`src/rtl/fp_round_pack.sv`:
```
// fp_round_pack: normalizes a 27-bit extended mantissa one shift per cycle,
// rounds to nearest-even and packs an IEEE-754 single behind a valid/ready
// output handshake. One operation in flight at a time.
module fp_round_pack #(
  parameter int MAX_EXP  = 255,
  parameter int BIAS_MIN = 1
) (
  input  logic        clk,
  input  logic        n_rst,
  input  logic        in_valid,
  output logic        in_ready,
  input  logic        in_sign,
  input  logic [7:0]  in_exp,
  input  logic        in_carry,
  input  logic [26:0] in_mant,
  output logic        out_valid,
  input  logic        out_ready,
  output logic [31:0] out_result,
  output logic        out_overflow,
  output logic        out_zero
);

  localparam logic [7:0] EXP_MAX = 8'(MAX_EXP);
  localparam logic [7:0] EXP_MIN = 8'(BIAS_MIN);

  typedef enum logic [1:0] {IDLE, NORM, ROUND, DONE} state_t;

  state_t      state;
  logic        sign_q;
  logic [7:0]  exp_q;
  logic        carry_q;
  logic [26:0] mant_q;
  logic        inf_q;
  logic [31:0] res_q;
  logic        ovf_q;
  logic        zero_q;

  logic        inc;
  logic [24:0] sum;
  logic [8:0]  exp_rnd;
  logic [22:0] frac;
  logic [7:0]  exp_fld;
  logic        rnd_ovf;

  assign in_ready = (state == IDLE);

  // Round-to-nearest-even on the normalized mantissa; a denormal (hidden
  // bit clear) takes exponent field 1 only if rounding carried into bit 23.
  always_comb begin
    inc     = mant_q[2] & (mant_q[1] | mant_q[0] | mant_q[3]);
    sum     = {1'b0, mant_q[26:3]} + {24'd0, inc};
    exp_rnd = {1'b0, exp_q} + {8'd0, sum[24]};
    frac    = sum[24] ? 23'd0 : sum[22:0];
    exp_fld = mant_q[26] ? exp_rnd[7:0] : {7'd0, sum[23]};
    rnd_ovf = inf_q | (exp_rnd >= {1'b0, EXP_MAX});
  end

  // Control FSM with registered datapath and outputs.
  always_ff @(posedge clk or negedge n_rst) begin
    if (!n_rst) begin
      state        <= IDLE;
      sign_q       <= 1'b0;
      exp_q        <= 8'd0;
      carry_q      <= 1'b0;
      mant_q       <= 27'd0;
      inf_q        <= 1'b0;
      res_q        <= 32'd0;
      ovf_q        <= 1'b0;
      zero_q       <= 1'b0;
      out_valid    <= 1'b0;
      out_result   <= 32'd0;
      out_overflow <= 1'b0;
      out_zero     <= 1'b0;
    end else begin
      case (state)
        IDLE: begin
          if (in_valid) begin
            sign_q  <= in_sign;
            exp_q   <= (in_exp == 8'd0) ? 8'd1 : in_exp;
            carry_q <= in_carry;
            mant_q  <= in_mant;
            inf_q   <= 1'b0;
            state   <= NORM;
          end
        end
        NORM: begin
          if (exp_q == EXP_MAX) begin
            inf_q <= 1'b1;
            state <= ROUND;
          end else if (carry_q) begin
            // Shift right folding the dropped bit into sticky.
            mant_q  <= {1'b1, mant_q[26:2], mant_q[1] | mant_q[0]};
            exp_q   <= exp_q + 8'd1;
            carry_q <= 1'b0;
          end else if (mant_q == 27'd0) begin
            res_q  <= {sign_q, 31'd0};
            ovf_q  <= 1'b0;
            zero_q <= 1'b1;
            state  <= DONE;
          end else if (mant_q[26] || exp_q == EXP_MIN) begin
            state <= ROUND;
          end else begin
            mant_q <= {mant_q[25:0], 1'b0};
            exp_q  <= exp_q - 8'd1;
          end
        end
        ROUND: begin
          res_q  <= rnd_ovf ? {sign_q, 8'hFF, 23'd0} : {sign_q, exp_fld, frac};
          ovf_q  <= rnd_ovf;
          zero_q <= 1'b0;
          state  <= DONE;
        end
        DONE: begin
          // Present the result on the first DONE cycle, then hold until taken.
          if (!out_valid) begin
            out_valid    <= 1'b1;
            out_result   <= res_q;
            out_overflow <= ovf_q;
            out_zero     <= zero_q;
          end else if (out_ready) begin
            out_valid <= 1'b0;
            state     <= IDLE;
          end
        end
        default: state <= IDLE;
      endcase
    end
  end

endmodule
```
`config.mk`:
```
export PLATFORM = ihp-sg13g2
export DESIGN_NAME = fp_round_pack
export DESIGN_NICKNAME = d
export VERILOG_FILES = /design/src/rtl/fp_round_pack.sv
export SDC_FILE = /design/constraint.sdc
export NUM_CORES = 1
export LEC_CHECK = 0
export BUFFER_PORTS_ARGS = -buffer_cell sg13g2_buf_2
export CAP_MARGIN = 30
export CORE_MARGIN = 35
export CORE_UTILIZATION = 53
export CTS_CLUSTER_DIAMETER = 40
export DETAILED_ROUTE_END_ITERATION = 12
export PLACE_DENSITY = 0.78
export SLEW_MARGIN = 20
export SYNTH_ARGS = -nofsm -noshare
export SYNTH_HDL_FRONTEND = slang
export SYNTH_SLANG_ARGS = --single-unit
export TNS_END_PERCENT = 100
```
`constraint.sdc`:
```
create_clock -name clk -period 1.4 [get_ports clk]
set_input_delay 0.07 -clock clk [delete_from_list [all_inputs] [get_ports clk]]
set_output_delay 0.07 -clock clk [all_outputs]
set_load 0.1 [all_outputs]
```
==> results.toml, run 1 <==
[grt]
grt-ovfl-total = 0
grt_util_all_layers = 0.06491
antenna_found_initial = 0
grt_pass1_vias = 5196
grt_max_degree = 17
grt_pass1_wl_mm = 34.16

[layout]
syn_to_final_growth_pct = 19.00
drive_gt1_frac = 0.1699
diodes = 0
finish.utilization = 0.6504
fin_area_mm2 = 0.01305
final_nets = 876
final_cells = 836

[floorplan]
num_rows = 37
die_h_um = 213.9
die-area_mm2 = 0.04574
taps = 0
fp.dieW_um = 213.9
core_mm2 = 0.02007
initial_utilization = 0.5465
io_pins = 77

[place]
postPlaceCellArea_mm2 = 0.01181
port_buffers = 76
dp.cells = 786
dp_hpwl_mm = 17.66
gp_congestion = 0.5100

[clock_network]
clk_latency_ns = 0.30
clock_path_buffers = 2
numCtsBuffers = 17
cts_tree = "done"
clk_pin_slew_ns = 0.03
cts.sinks = 109
cts-root-buf = "buf_8"
htreeDepth = 4

[setup_path]
slowest_stage = "dfrbpq_1"
crit_type = "register to register"
start_kind = "register"
worst_ep_arrival_time_ns = 1.62
crit_buf_inv = 2
crit_family = "simple AND/OR/NAND/NOR gates"
worstPathCellList = "nand4_1 > nor4_2 > buf_4 > and3_1 > or2_1 > nand2_2 > buf_2 > o21ai_1"
cp_max_fo = 7
max_stage_delay_ns = 0.22
worstPathRequired_ns = 1.57
end_kind = "register"

[detailed_routing]
num_vias = 5339
drt-wirelength-per-cell_um = 27.20
via_per_inst = 6.386
drtAntennaViolNets = 0
drt-total-wl_mm = 22.74
drt_iter0_drc = 371
first_pass_iters = 4
drc = 0

[yosys]
syn_avg_cell_area_um2 = 16.82
synth_cells = 652
syn_area_mm2 = 0.01097
ys_seq_area_frac = 0.4868
synth_nets = 693
synth_seq_cells = 109
ys.flop_type = "dfrbpq_1"
synth_cell_types = 32
ys_warn_count = 1

[sta]
finClkSkew_ns = 0.01280
rsz0062_at_grt = "true"
finalSetupViolations = 34
setup_ws_ns = -0.05179
drv_fanout = 1
finalCriticalPeriod_ns = 1.452
timing.fmax_ghz = 0.6888
slew_headroom = 0.8861
tightest_slew_ns = 0.2857
hold_slack_ns = 0.01105
drv_slew = 0
period_share = 1.037
hold_viol_final = 0

[pwr]
total_power_uw = 15340
ir_worst_vdd_mv = 12.18
leakagePower_uw = 0.5318
power_density_mw_per_mm2 = 1175

[worst_hold_path]
hold_path_class = "primary input to register"

[outcome]
status = "complete, but fails checks"
violations = "max-fanout violations, negative setup slack"

[run]
maxCapViolCount = 0
placed cells by master (no fill, tap or decap), drive strengths merged:
cell	n
a22oi	12
buf	232
or2	5
and2	28
nand2	69
nand4	13
mux2	39
dlygate4sd3	20
nand2b	1
nor2b	3
nand3b	1
o21ai	76
and4	6
and3	5
xor2	11
xnor2	19
dfrbpq	109
nand3	12
inv	17
a21o	5
nor3	15
nor2	61
a221oi	2
nor4	8
a21oi	67
worst register-to-register path: cells and delay by family, from the launching register on:
family          cells  stage delay (ns)
compound gates      1             0.10
flops               1             0.22
simple gates        5             0.72
buf+inv             2             0.29
report_power, final:
part           switching, µW  internal [µW]
registers                645           6080
clock network            837           1720
logic                   3900           2160
total                   5380           9960
area by class of cell:
type,count,area [µm²]
fill,979,7018
timing repair buffer,235,2223
inverter,14,76.20
clock inverter,3,16.33
sequential,109,5358
clock buffer,17,749.3
multi-input combinational,458,4632
worst paths after layout:
kind,endpoint,start,slack (ns),depth (start not counted)
min reg2reg,res_q[1]$_DFFE_PN0P_,res_q[1]$_DFFE_PN0P_,0.29,2
min,mant_q[20]$_DFFE_PN0P_,in_mant[20],0.01,3
max in group asynchronous,res_q[16]$_DFFE_PN0P_,n_rst,0.49,4
max reg2reg,res_q[3]$_DFFE_PN0P_,mant_q[16]$_DFFE_PN0P_,-0.05,8
max,res_q[3]$_DFFE_PN0P_,mant_q[16]$_DFFE_PN0P_,-0.05,8
min in group asynchronous,out_result[5]$_DFFE_PN0P_,n_rst,0.37,2
Yosys cell counts (8+ instances only):
master    number  area, µm²
a21oi_1       67      607.8
a22oi_1       12      130.2
and2_1        28      254.0
buf_1         24      174.2
buf_2         18      163.3
buf_4          8      116.1
buf_8         21      495.3
dfrbpq_1     109       5340
inv_1         14      76.20
mux2_1        39      707.6
nand2_1       68      493.5
nand3_1       12      108.9
nand4_1       13      141.5
nor2_1        61      442.7
nor3_1        14      127.0
o21ai_1       76      689.5
xnor2_1       19      275.8
xor2_1        11      159.7
per-stage QoR:
step	TNS (ns)	worst slack, ns
detailed placement	-0.2496	-0.03448
CTS	-0.0005685	-0.0005685
global route	-4.323	-0.1408
floorplan	0	0.04664
global placement	0	0.04284
finish	-0.5294	-0.05179
state kept, by name (all words and copies together), names as in the netlist:
register,flops
out_zero,1
inf_q,1
carry_q,1
ovf_q,1
zero_q,1
res_q,32
out_overflow,1
mant_q,27
state,2
sign_q,1
exp_q,8
out_result,32
out_valid,1
cells by family after synthesis:
family,Yosys count,synth area share
simple gates,227,0.1770
compound gates,162,0.1386
flops,109,0.4868
buf+inv,85,0.09345
mux,39,0.06451
xor+xnor,30,0.03970
layer usage:
metal | share of wire | GRT usage | vias up | routed length, µm
Metal1 | - | - | 2681 | -
Metal2 | 0.52 | 0.1630 | 2452 | 11760
Metal3 | 0.44 | 0.1018 | 204 | 9900
Metal4 | 0.047 | 0.001240 | 2 | 1074
Metal5 | 0.00048 | 0 | - | 11
repair_timing:
action / in CTS / in global routing
setup endpoints to repair: 31 / 60
setup buffers: 5 / 5
pin swaps: 5 / 27
hold buffers: 19 / 1
endpoints found under the hold margin: 19 / 1
gates resized for setup: 9 / 11
No activity file was read; power rests on OpenSTA's default activity.
==> run 2, diff against run 1 <==
- ABC_AREA: not set -> 1
- PLACE_DENSITY: 0.78 -> 0.79
==> run 2 against run 1 <==
  * The flow still finishes with violations (max-fanout violations, negative setup slack)
  * Clock-buffer cell count grew 12
  * Power grew 17%
  * Clock skew rose by 0.0030 ns
  * Global-route usage rose by 1.2 points
  * Maximum frequency fell by 44%
  * Cell count is 20% higher
  * Routed wire length is 29% higher
  * Clock power increased by 7%
  * First-iteration DRC count up 46%
  * Sequential cell count unchanged
  * Largest cell class unchanged
  * Largest power group is now combinational logic
  * Highest routed layer unchanged
==> results.toml, run 2 <==
[pwr]
total_power_uw = 18000
power_density_mw_per_mm2 = 1248
leakagePower_uw = 0.4193
ir_worst_vdd_mv = 36.29

[grt]
grt_pass1_vias = 5969
antenna_found_initial = 0
grt_util_all_layers = 0.07665
grt_pass1_wl_mm = 39.68
grt_max_degree = 17
grt-ovfl-total = 0

[yosys]
synth.most_common_cell = "nand2_1"
synth_area_leaders = "dfrbpq_1, nand2_1, mux2_1"
synth_top_area_frac = 0.5132
synth_cell_types = 27
synth_cells = 677
ys.flop_type = "dfrbpq_1"
synthXorXnorAreaFrac = 0.02790
synth_seq_cells = 109
synth_nets = 718
ys_warn_count = 1
syn_area_mm2 = 0.01041
synth_comb_area_leader = "simple AND/OR/NAND/NOR gates"
ys_seq_area_frac = 0.5132
synth_top_area_cell = "dfrbpq_1"
synthSimpleGateAreaFrac = 0.2706
syn_avg_cell_area_um2 = 15.37
synth_common_cells = "nand2_1, dfrbpq_1, nor2_1"
synth.area.mux_share = 0.05580
synth-compound-area-share = 0.07340

[place]
port_buffers = 76
dp_hpwl_mm = 18.95
gp_congestion = 0.5211
postPlaceCellArea_mm2 = 0.01237

[layout]
drive_gt1_frac = 0.2226
fillers = 731
mostFrequentLayoutCell = "buf_1"
fin_area_mm2 = 0.01443
diodes = 0
mostFrequentLayoutCells = "buf_1, nand2_1, dfrbpq_1, buf_2, inv_1"
largest_registers = "out_result x32, res_q x32, mant_q x27"
syn_to_final_growth_pct = 38.66
final_nets = 1030

[floorplan]
core_mm2 = 0.01901
num_rows = 36
initial_utilization = 0.5474
fp.dieW_um = 210.1
die-area_mm2 = 0.04415
taps = 0
die_h_um = 210.1
io_pins = 77

[setup_path]
end_kind = "register"
worst_ep_arrival_time_ns = 2.75
max_stage_delay_ns = 0.20
crit_buf_inv = 5
cpMostUsedCell = "nor3_2"
cp_max_fo = 6
crit_family = "simple AND/OR/NAND/NOR gates"
worstPathCellList = "inv_2 > nor3_2 > nand4_1 > nor3_2 > nand4_1 > buf_1 > nor3_2 > nand4_1 > buf_2 > nor3_2 > nand2_2 > xnor2_1 > nor2_2 > nand3_1 > buf_1 > nand2_2 > nand2_2 > buf_4 > nand3_1"
start_kind = "register"
worstPathRequired_ns = 1.58
crit_type = "register to register"
slowest_stage = "dfrbpq_1"

[detailed_routing]
drt_iter0_drc = 542
first_pass_iters = 5
drtAntennaViolNets = 0
via_per_inst = 6.358
drc = 0
drt-total-wl_mm = 29.33
drt-wirelength-per-cell_um = 29.28
num_vias = 6371

[sta]
tns_ns = -48.93
finClkSkew_ns = 0.01577
drv_fanout = 1
finalSetupViolations = 72
timing.fmax_ghz = 0.3878
tightest_slew_ns = 0.3247
setup_ws_ns = -1.179
period_share = 1.842
drv_slew = 0
hold_viol_final = 0
rsz0062_at_grt = "true"
slew_headroom = 0.8705
finalCriticalPeriod_ns = 2.579

[run]
maxCapViolCount = 0

[clock_network]
clock_path_buffers = 2
cts_tree = "done"
cts-root-buf = "buf_8"
htreeDepth = 4
numCtsBuffers = 17
clk_latency_ns = 0.31
clk_pin_slew_ns = 0.03
cts.sinks = 109

[outcome]
status = "complete, but fails checks"
violations = "max-fanout violations, negative setup slack"

[worst_hold_path]
hold_path_class = "primary input to asynchronous set/reset pin"
-- run 2: cell count changes after synthesis, sizes merged, moves of 8 or more --
| cell | change |
|---|---|
| inv | +41 |
| o21ai | -43 |
| and2 | -27 |
| xor2 | -11 |
| a22oi | -8 |
| nand3 | +35 |
| nand2 | +111 |
| nand4 | +19 |
| a21oi | -28 |
| buf | -34 |
-- run 2: kinds of logic after synthesis --
family                    Yosys count
and+or+nand+nor                   344
DFF                               109
AOI/OAI and AO/OA                  80
xor gates and xnor gates           20
muxes                              32
buffers and inverters              92
-- run 2: through the flow --
stage / hold WS (ns) / setup slack, ns / std cells / util
final: 0.02632 / -1.179 / 1002 / 0.7591
after global placement: 0.2687 / -0.6261 / 903 / 0.6505
after CTS: 0.002622 / -0.8653 / 984 / 0.7208
after global routing: 0.004744 / -1.339 / 1002 / 0.7591
after floorplan: 0.1670 / -0.9615 / 677 / -
after detailed placement: 0.2773 / -0.8501 / 903 / 0.6505
-- run 2: cell type report --
type / instances / area [µm²] / area share
flip-flops and latches: 109 / 5351 / 0.3709
multi-input cells: 476 / 4716 / 0.3268
repair buffers: 330 / 3184 / 0.2207
clock buffers: 29 / 836.4 / 0.05797
inverters: 55 / 324.8 / 0.02251
clock inverters: 3 / 16.33 / 0.001132
-- run 2: path summary, 6_finish.rpt --
kind | slack (ns) | startpoint | depth (start not counted) | endpoint
min in group clk | 0.03 | in_mant[7] | 3 | mant_q[7]$_DFFE_PN0P_
worst max-delay path | -1.18 | mant_q[5]$_DFFE_PN0P_ | 19 | res_q[28]$_DFFE_PN0P_
worst max register to register | -1.18 | mant_q[5]$_DFFE_PN0P_ | 19 | res_q[28]$_DFFE_PN0P_
max in group asynchronous | 0.91 | n_rst | 3 | inf_q$_DFFE_PN0P_
worst min register to register | 0.29 | out_result[31]$_DFFE_PN0P_ | 2 | out_result[31]$_DFFE_PN0P_
worst min-delay path | 0.03 | n_rst | 1 | res_q[15]$_DFFE_PN0P_
-- run 2: power breakdown --
group / internal, µW / total (µW) / switching [µW]
combinational: 3240 / 8430 / 5200
clock: 1810 / 2730 / 919
sequential: 6270 / 6830 / 565
-- run 2: per-layer routing --
layer   vias to the layer above  routed length, µm  track usage
Metal4                       12               3307     0.007466
Metal3                      464              12010       0.1208
Metal5                        -                 80            0
Metal1                     2978                  -            -
Metal2                     2917              13940       0.1857
-- run 2: what timing repair did --
item | in CTS | in global routing
setup buffers | 43 | 26
endpoints found under the setup margin | 70 | 72
pin swaps | 8 | 26
endpoints found under the hold margin | 6 | 0
resized for setup | 11 | 88
hold buffers | 6 | 0
==> run 3, diff against run 2 <==
- ABC_CLOCK_PERIOD_IN_PS: not set -> 1400
- CELL_PAD_IN_SITES_DETAIL_PLACEMENT: not set -> 1
- CELL_PAD_IN_SITES_GLOBAL_PLACEMENT: not set -> 1
- CORE_UTILIZATION: 53 -> 42
- PLACE_DENSITY: 0.79 -> not set
- PLACE_DENSITY_LB_ADDON: not set -> 0.1
==> run 3 against run 2 <==
  * Hold slack worse by 0.011 ns
  * The run still ends with max-fanout violations, negative setup slack unresolved
  * Clock-buffer cell count is the same
  * Global-route usage fell by 0.45 points
  * Critical endpoint is now res_q[27]$_DFFE_PN0P_
  * Sequential share of layout area down 0.47 points
  * Routed wire length up 5.6%
  * Core utilization down 14 points
  * Highest routed layer unchanged
==> results.toml, run 3 (synthesized netlist as in run 2, its figures left out) <==
[detailed_routing]
via_per_inst = 6.017
wl_metal2_mm = 16.43
drt-wirelength-per-cell_um = 31.08
drtAntennaViolNets = 0
num_vias = 5999
drt-total-wl_mm = 30.99
wl_metal3_mm = 13.32
drc = 0
drt_iter0_drc = 323
wl_metal4_mm = 1.230
first_pass_iters = 4

[clock_network]
clk_latency_ns = 0.30
cts-root-buf = "buf_8"
cts.sinks = 109
clk_pin_slew_ns = 0.03
htreeDepth = 4
numCtsBuffers = 17
clock_path_buffers = 2
cts_tree = "done"

[place]
dpl_worst_slack_ns = -0.8982
port_buffers = 76
dp_hpwl_mm = 21.32
gp_congestion = 0.5087

[grt]
grt_pass1_wl_mm = 43.08
grt_util_all_layers = 0.07213
grt_pass1_vias = 6189
grt_max_degree = 17
antenna_found_initial = 0
grt-ovfl-total = 0

[sta]
drv_slew = 0
rsz0062_at_grt = "true"
hold_viol_final = 0
slew_headroom = 0.8919
tightest_slew_ns = 0.2711
drv_fanout = 1
finalCriticalPeriod_ns = 2.483
timing.fmax_ghz = 0.4028
finalSetupViolations = 72
setup_ws_ns = -1.083
finClkSkew_ns = 0.006195
hold_slack_ns = 0.01547
period_share = 1.773
tns_ns = -45.55

[layout]
final_nets = 1025
largest_registers = "out_result x32, res_q x32, mant_q x27"
fillers = 1616
diodes = 0
syn_to_final_growth_pct = 40.63
mostFrequentLayoutCells = "buf_1, nand2_1, dfrbpq_1, buf_2, inv_1"
finish.utilization = 0.6166
mostFrequentLayoutCell = "buf_1"
drive_gt1_frac = 0.2528

[run]
maxCapViolCount = 0

[setup_path]
worst_ep_arrival_time_ns = 2.66
start_kind = "register"
cp_max_fo = 8
worstPathRequired_ns = 1.58
end_kind = "register"
crit_type = "register to register"

[outcome]
violations = "max-fanout violations, negative setup slack"
status = "complete, but fails checks"

[floorplan]
initial_utilization = 0.4385
die_h_um = 227.4
core_mm2 = 0.02373
io_pins = 77
fp.dieW_um = 227.4
num_rows = 40
taps = 0
die-area_mm2 = 0.05171

[pwr]
leakagePower_uw = 0.5639
ir_worst_vdd_mv = 21.54
power_density_mw_per_mm2 = 1264
total_power_uw = 18490

[worst_hold_path]
hold_path_class = "primary input to register"
[run 3: cell count changes in the layout (fill, tap and decap cells not counted), sizes merged]
cell / before / now
buf: 353 / 346
dlygate4sd3: 6 / 8
[run 3: final timing paths]
check | from | to | slack (ns) | cells after the start
hold / removal | in_exp[2] | exp_q[2]$_DFFE_PN0P_ | 0.02 | 3
setup / recovery | mant_q[3]$_DFFE_PN0P_ | res_q[27]$_DFFE_PN0P_ | -1.08 | 20
min in group asynchronous | n_rst | mant_q[13]$_DFFE_PN0P_ | 0.36 | 2
max in group asynchronous | n_rst | exp_q[7]$_DFFE_PN0P_ | 0.53 | 4
setup reg to reg | mant_q[3]$_DFFE_PN0P_ | res_q[27]$_DFFE_PN0P_ | -1.08 | 20
hold reg to reg | res_q[16]$_DFFE_PN0P_ | res_q[16]$_DFFE_PN0P_ | 0.29 | 2
[run 3: timing repair]
item                                    in CTS  in global routing
hold buffers                                 8                  0
resized for setup                           75                 69
setup buffers                               54                 23
endpoints found under the hold margin        7                  0
gates cloned                                 0                  0
pin swaps                                   10                 31
endpoints found under the setup margin      70                 73
[run 3: per-stage QoR]
stage | cells | area [µm²]
5_1_grt | 997 | 14630
4_1_cts | 994 | 14160
6_report | 997 | 14630
3_5_place_dp | 902 | 12350
3_3_place_gp | 902 | 12350
2_1_floorplan | 677 | 10480
[run 3: critical path, stage by stage (launching register included)]
cell	delay (ns)
dfrbpq_2	0.19
nand2_2	0.08
nor3_2	0.13
nand4_1	0.20
nor3_2	0.15
nand4_1	0.16
buf_1	0.12
nor3_2	0.12
nand4_1	0.20
nor3_2	0.19
buf_1	0.12
nand3_1	0.11
nand2_2	0.06
nand2_2	0.05
nor2_2	0.05
nand3_1	0.08
buf_4	0.12
nand2_2	0.04
nand2_2	0.06
buf_8	0.10
nand3_1	0.04
[run 3: layout make-up]
| type | instances | area, µm² | share of cell area |
|---|---|---|---|
| Sequential cell | 109 | 5358 | 0.3662 |
| Multi-Input combinational cell | 476 | 4795 | 0.3277 |
| Timing Repair Buffer | 325 | 3309 | 0.2262 |
| Clock buffer | 29 | 836.4 | 0.05716 |
| Inverter | 55 | 317.5 | 0.02170 |
| Clock inverter | 3 | 16.33 | 0.001116 |
[run 3: report_power, final]
part / internal [µW] / switching (µW)
Clock: 1810 / 945
Combinational: 3500 / 5390
Sequential: 6280 / 563
[run 3: per-layer routing]
layer   up-vias  part of all wire  GRT usage
Metal4        4             0.040   0.002741
Metal1     2978                 -          -
Metal2     2840              0.53     0.1747
Metal3      177              0.43     0.1171
Metal5        -           0.00032          0
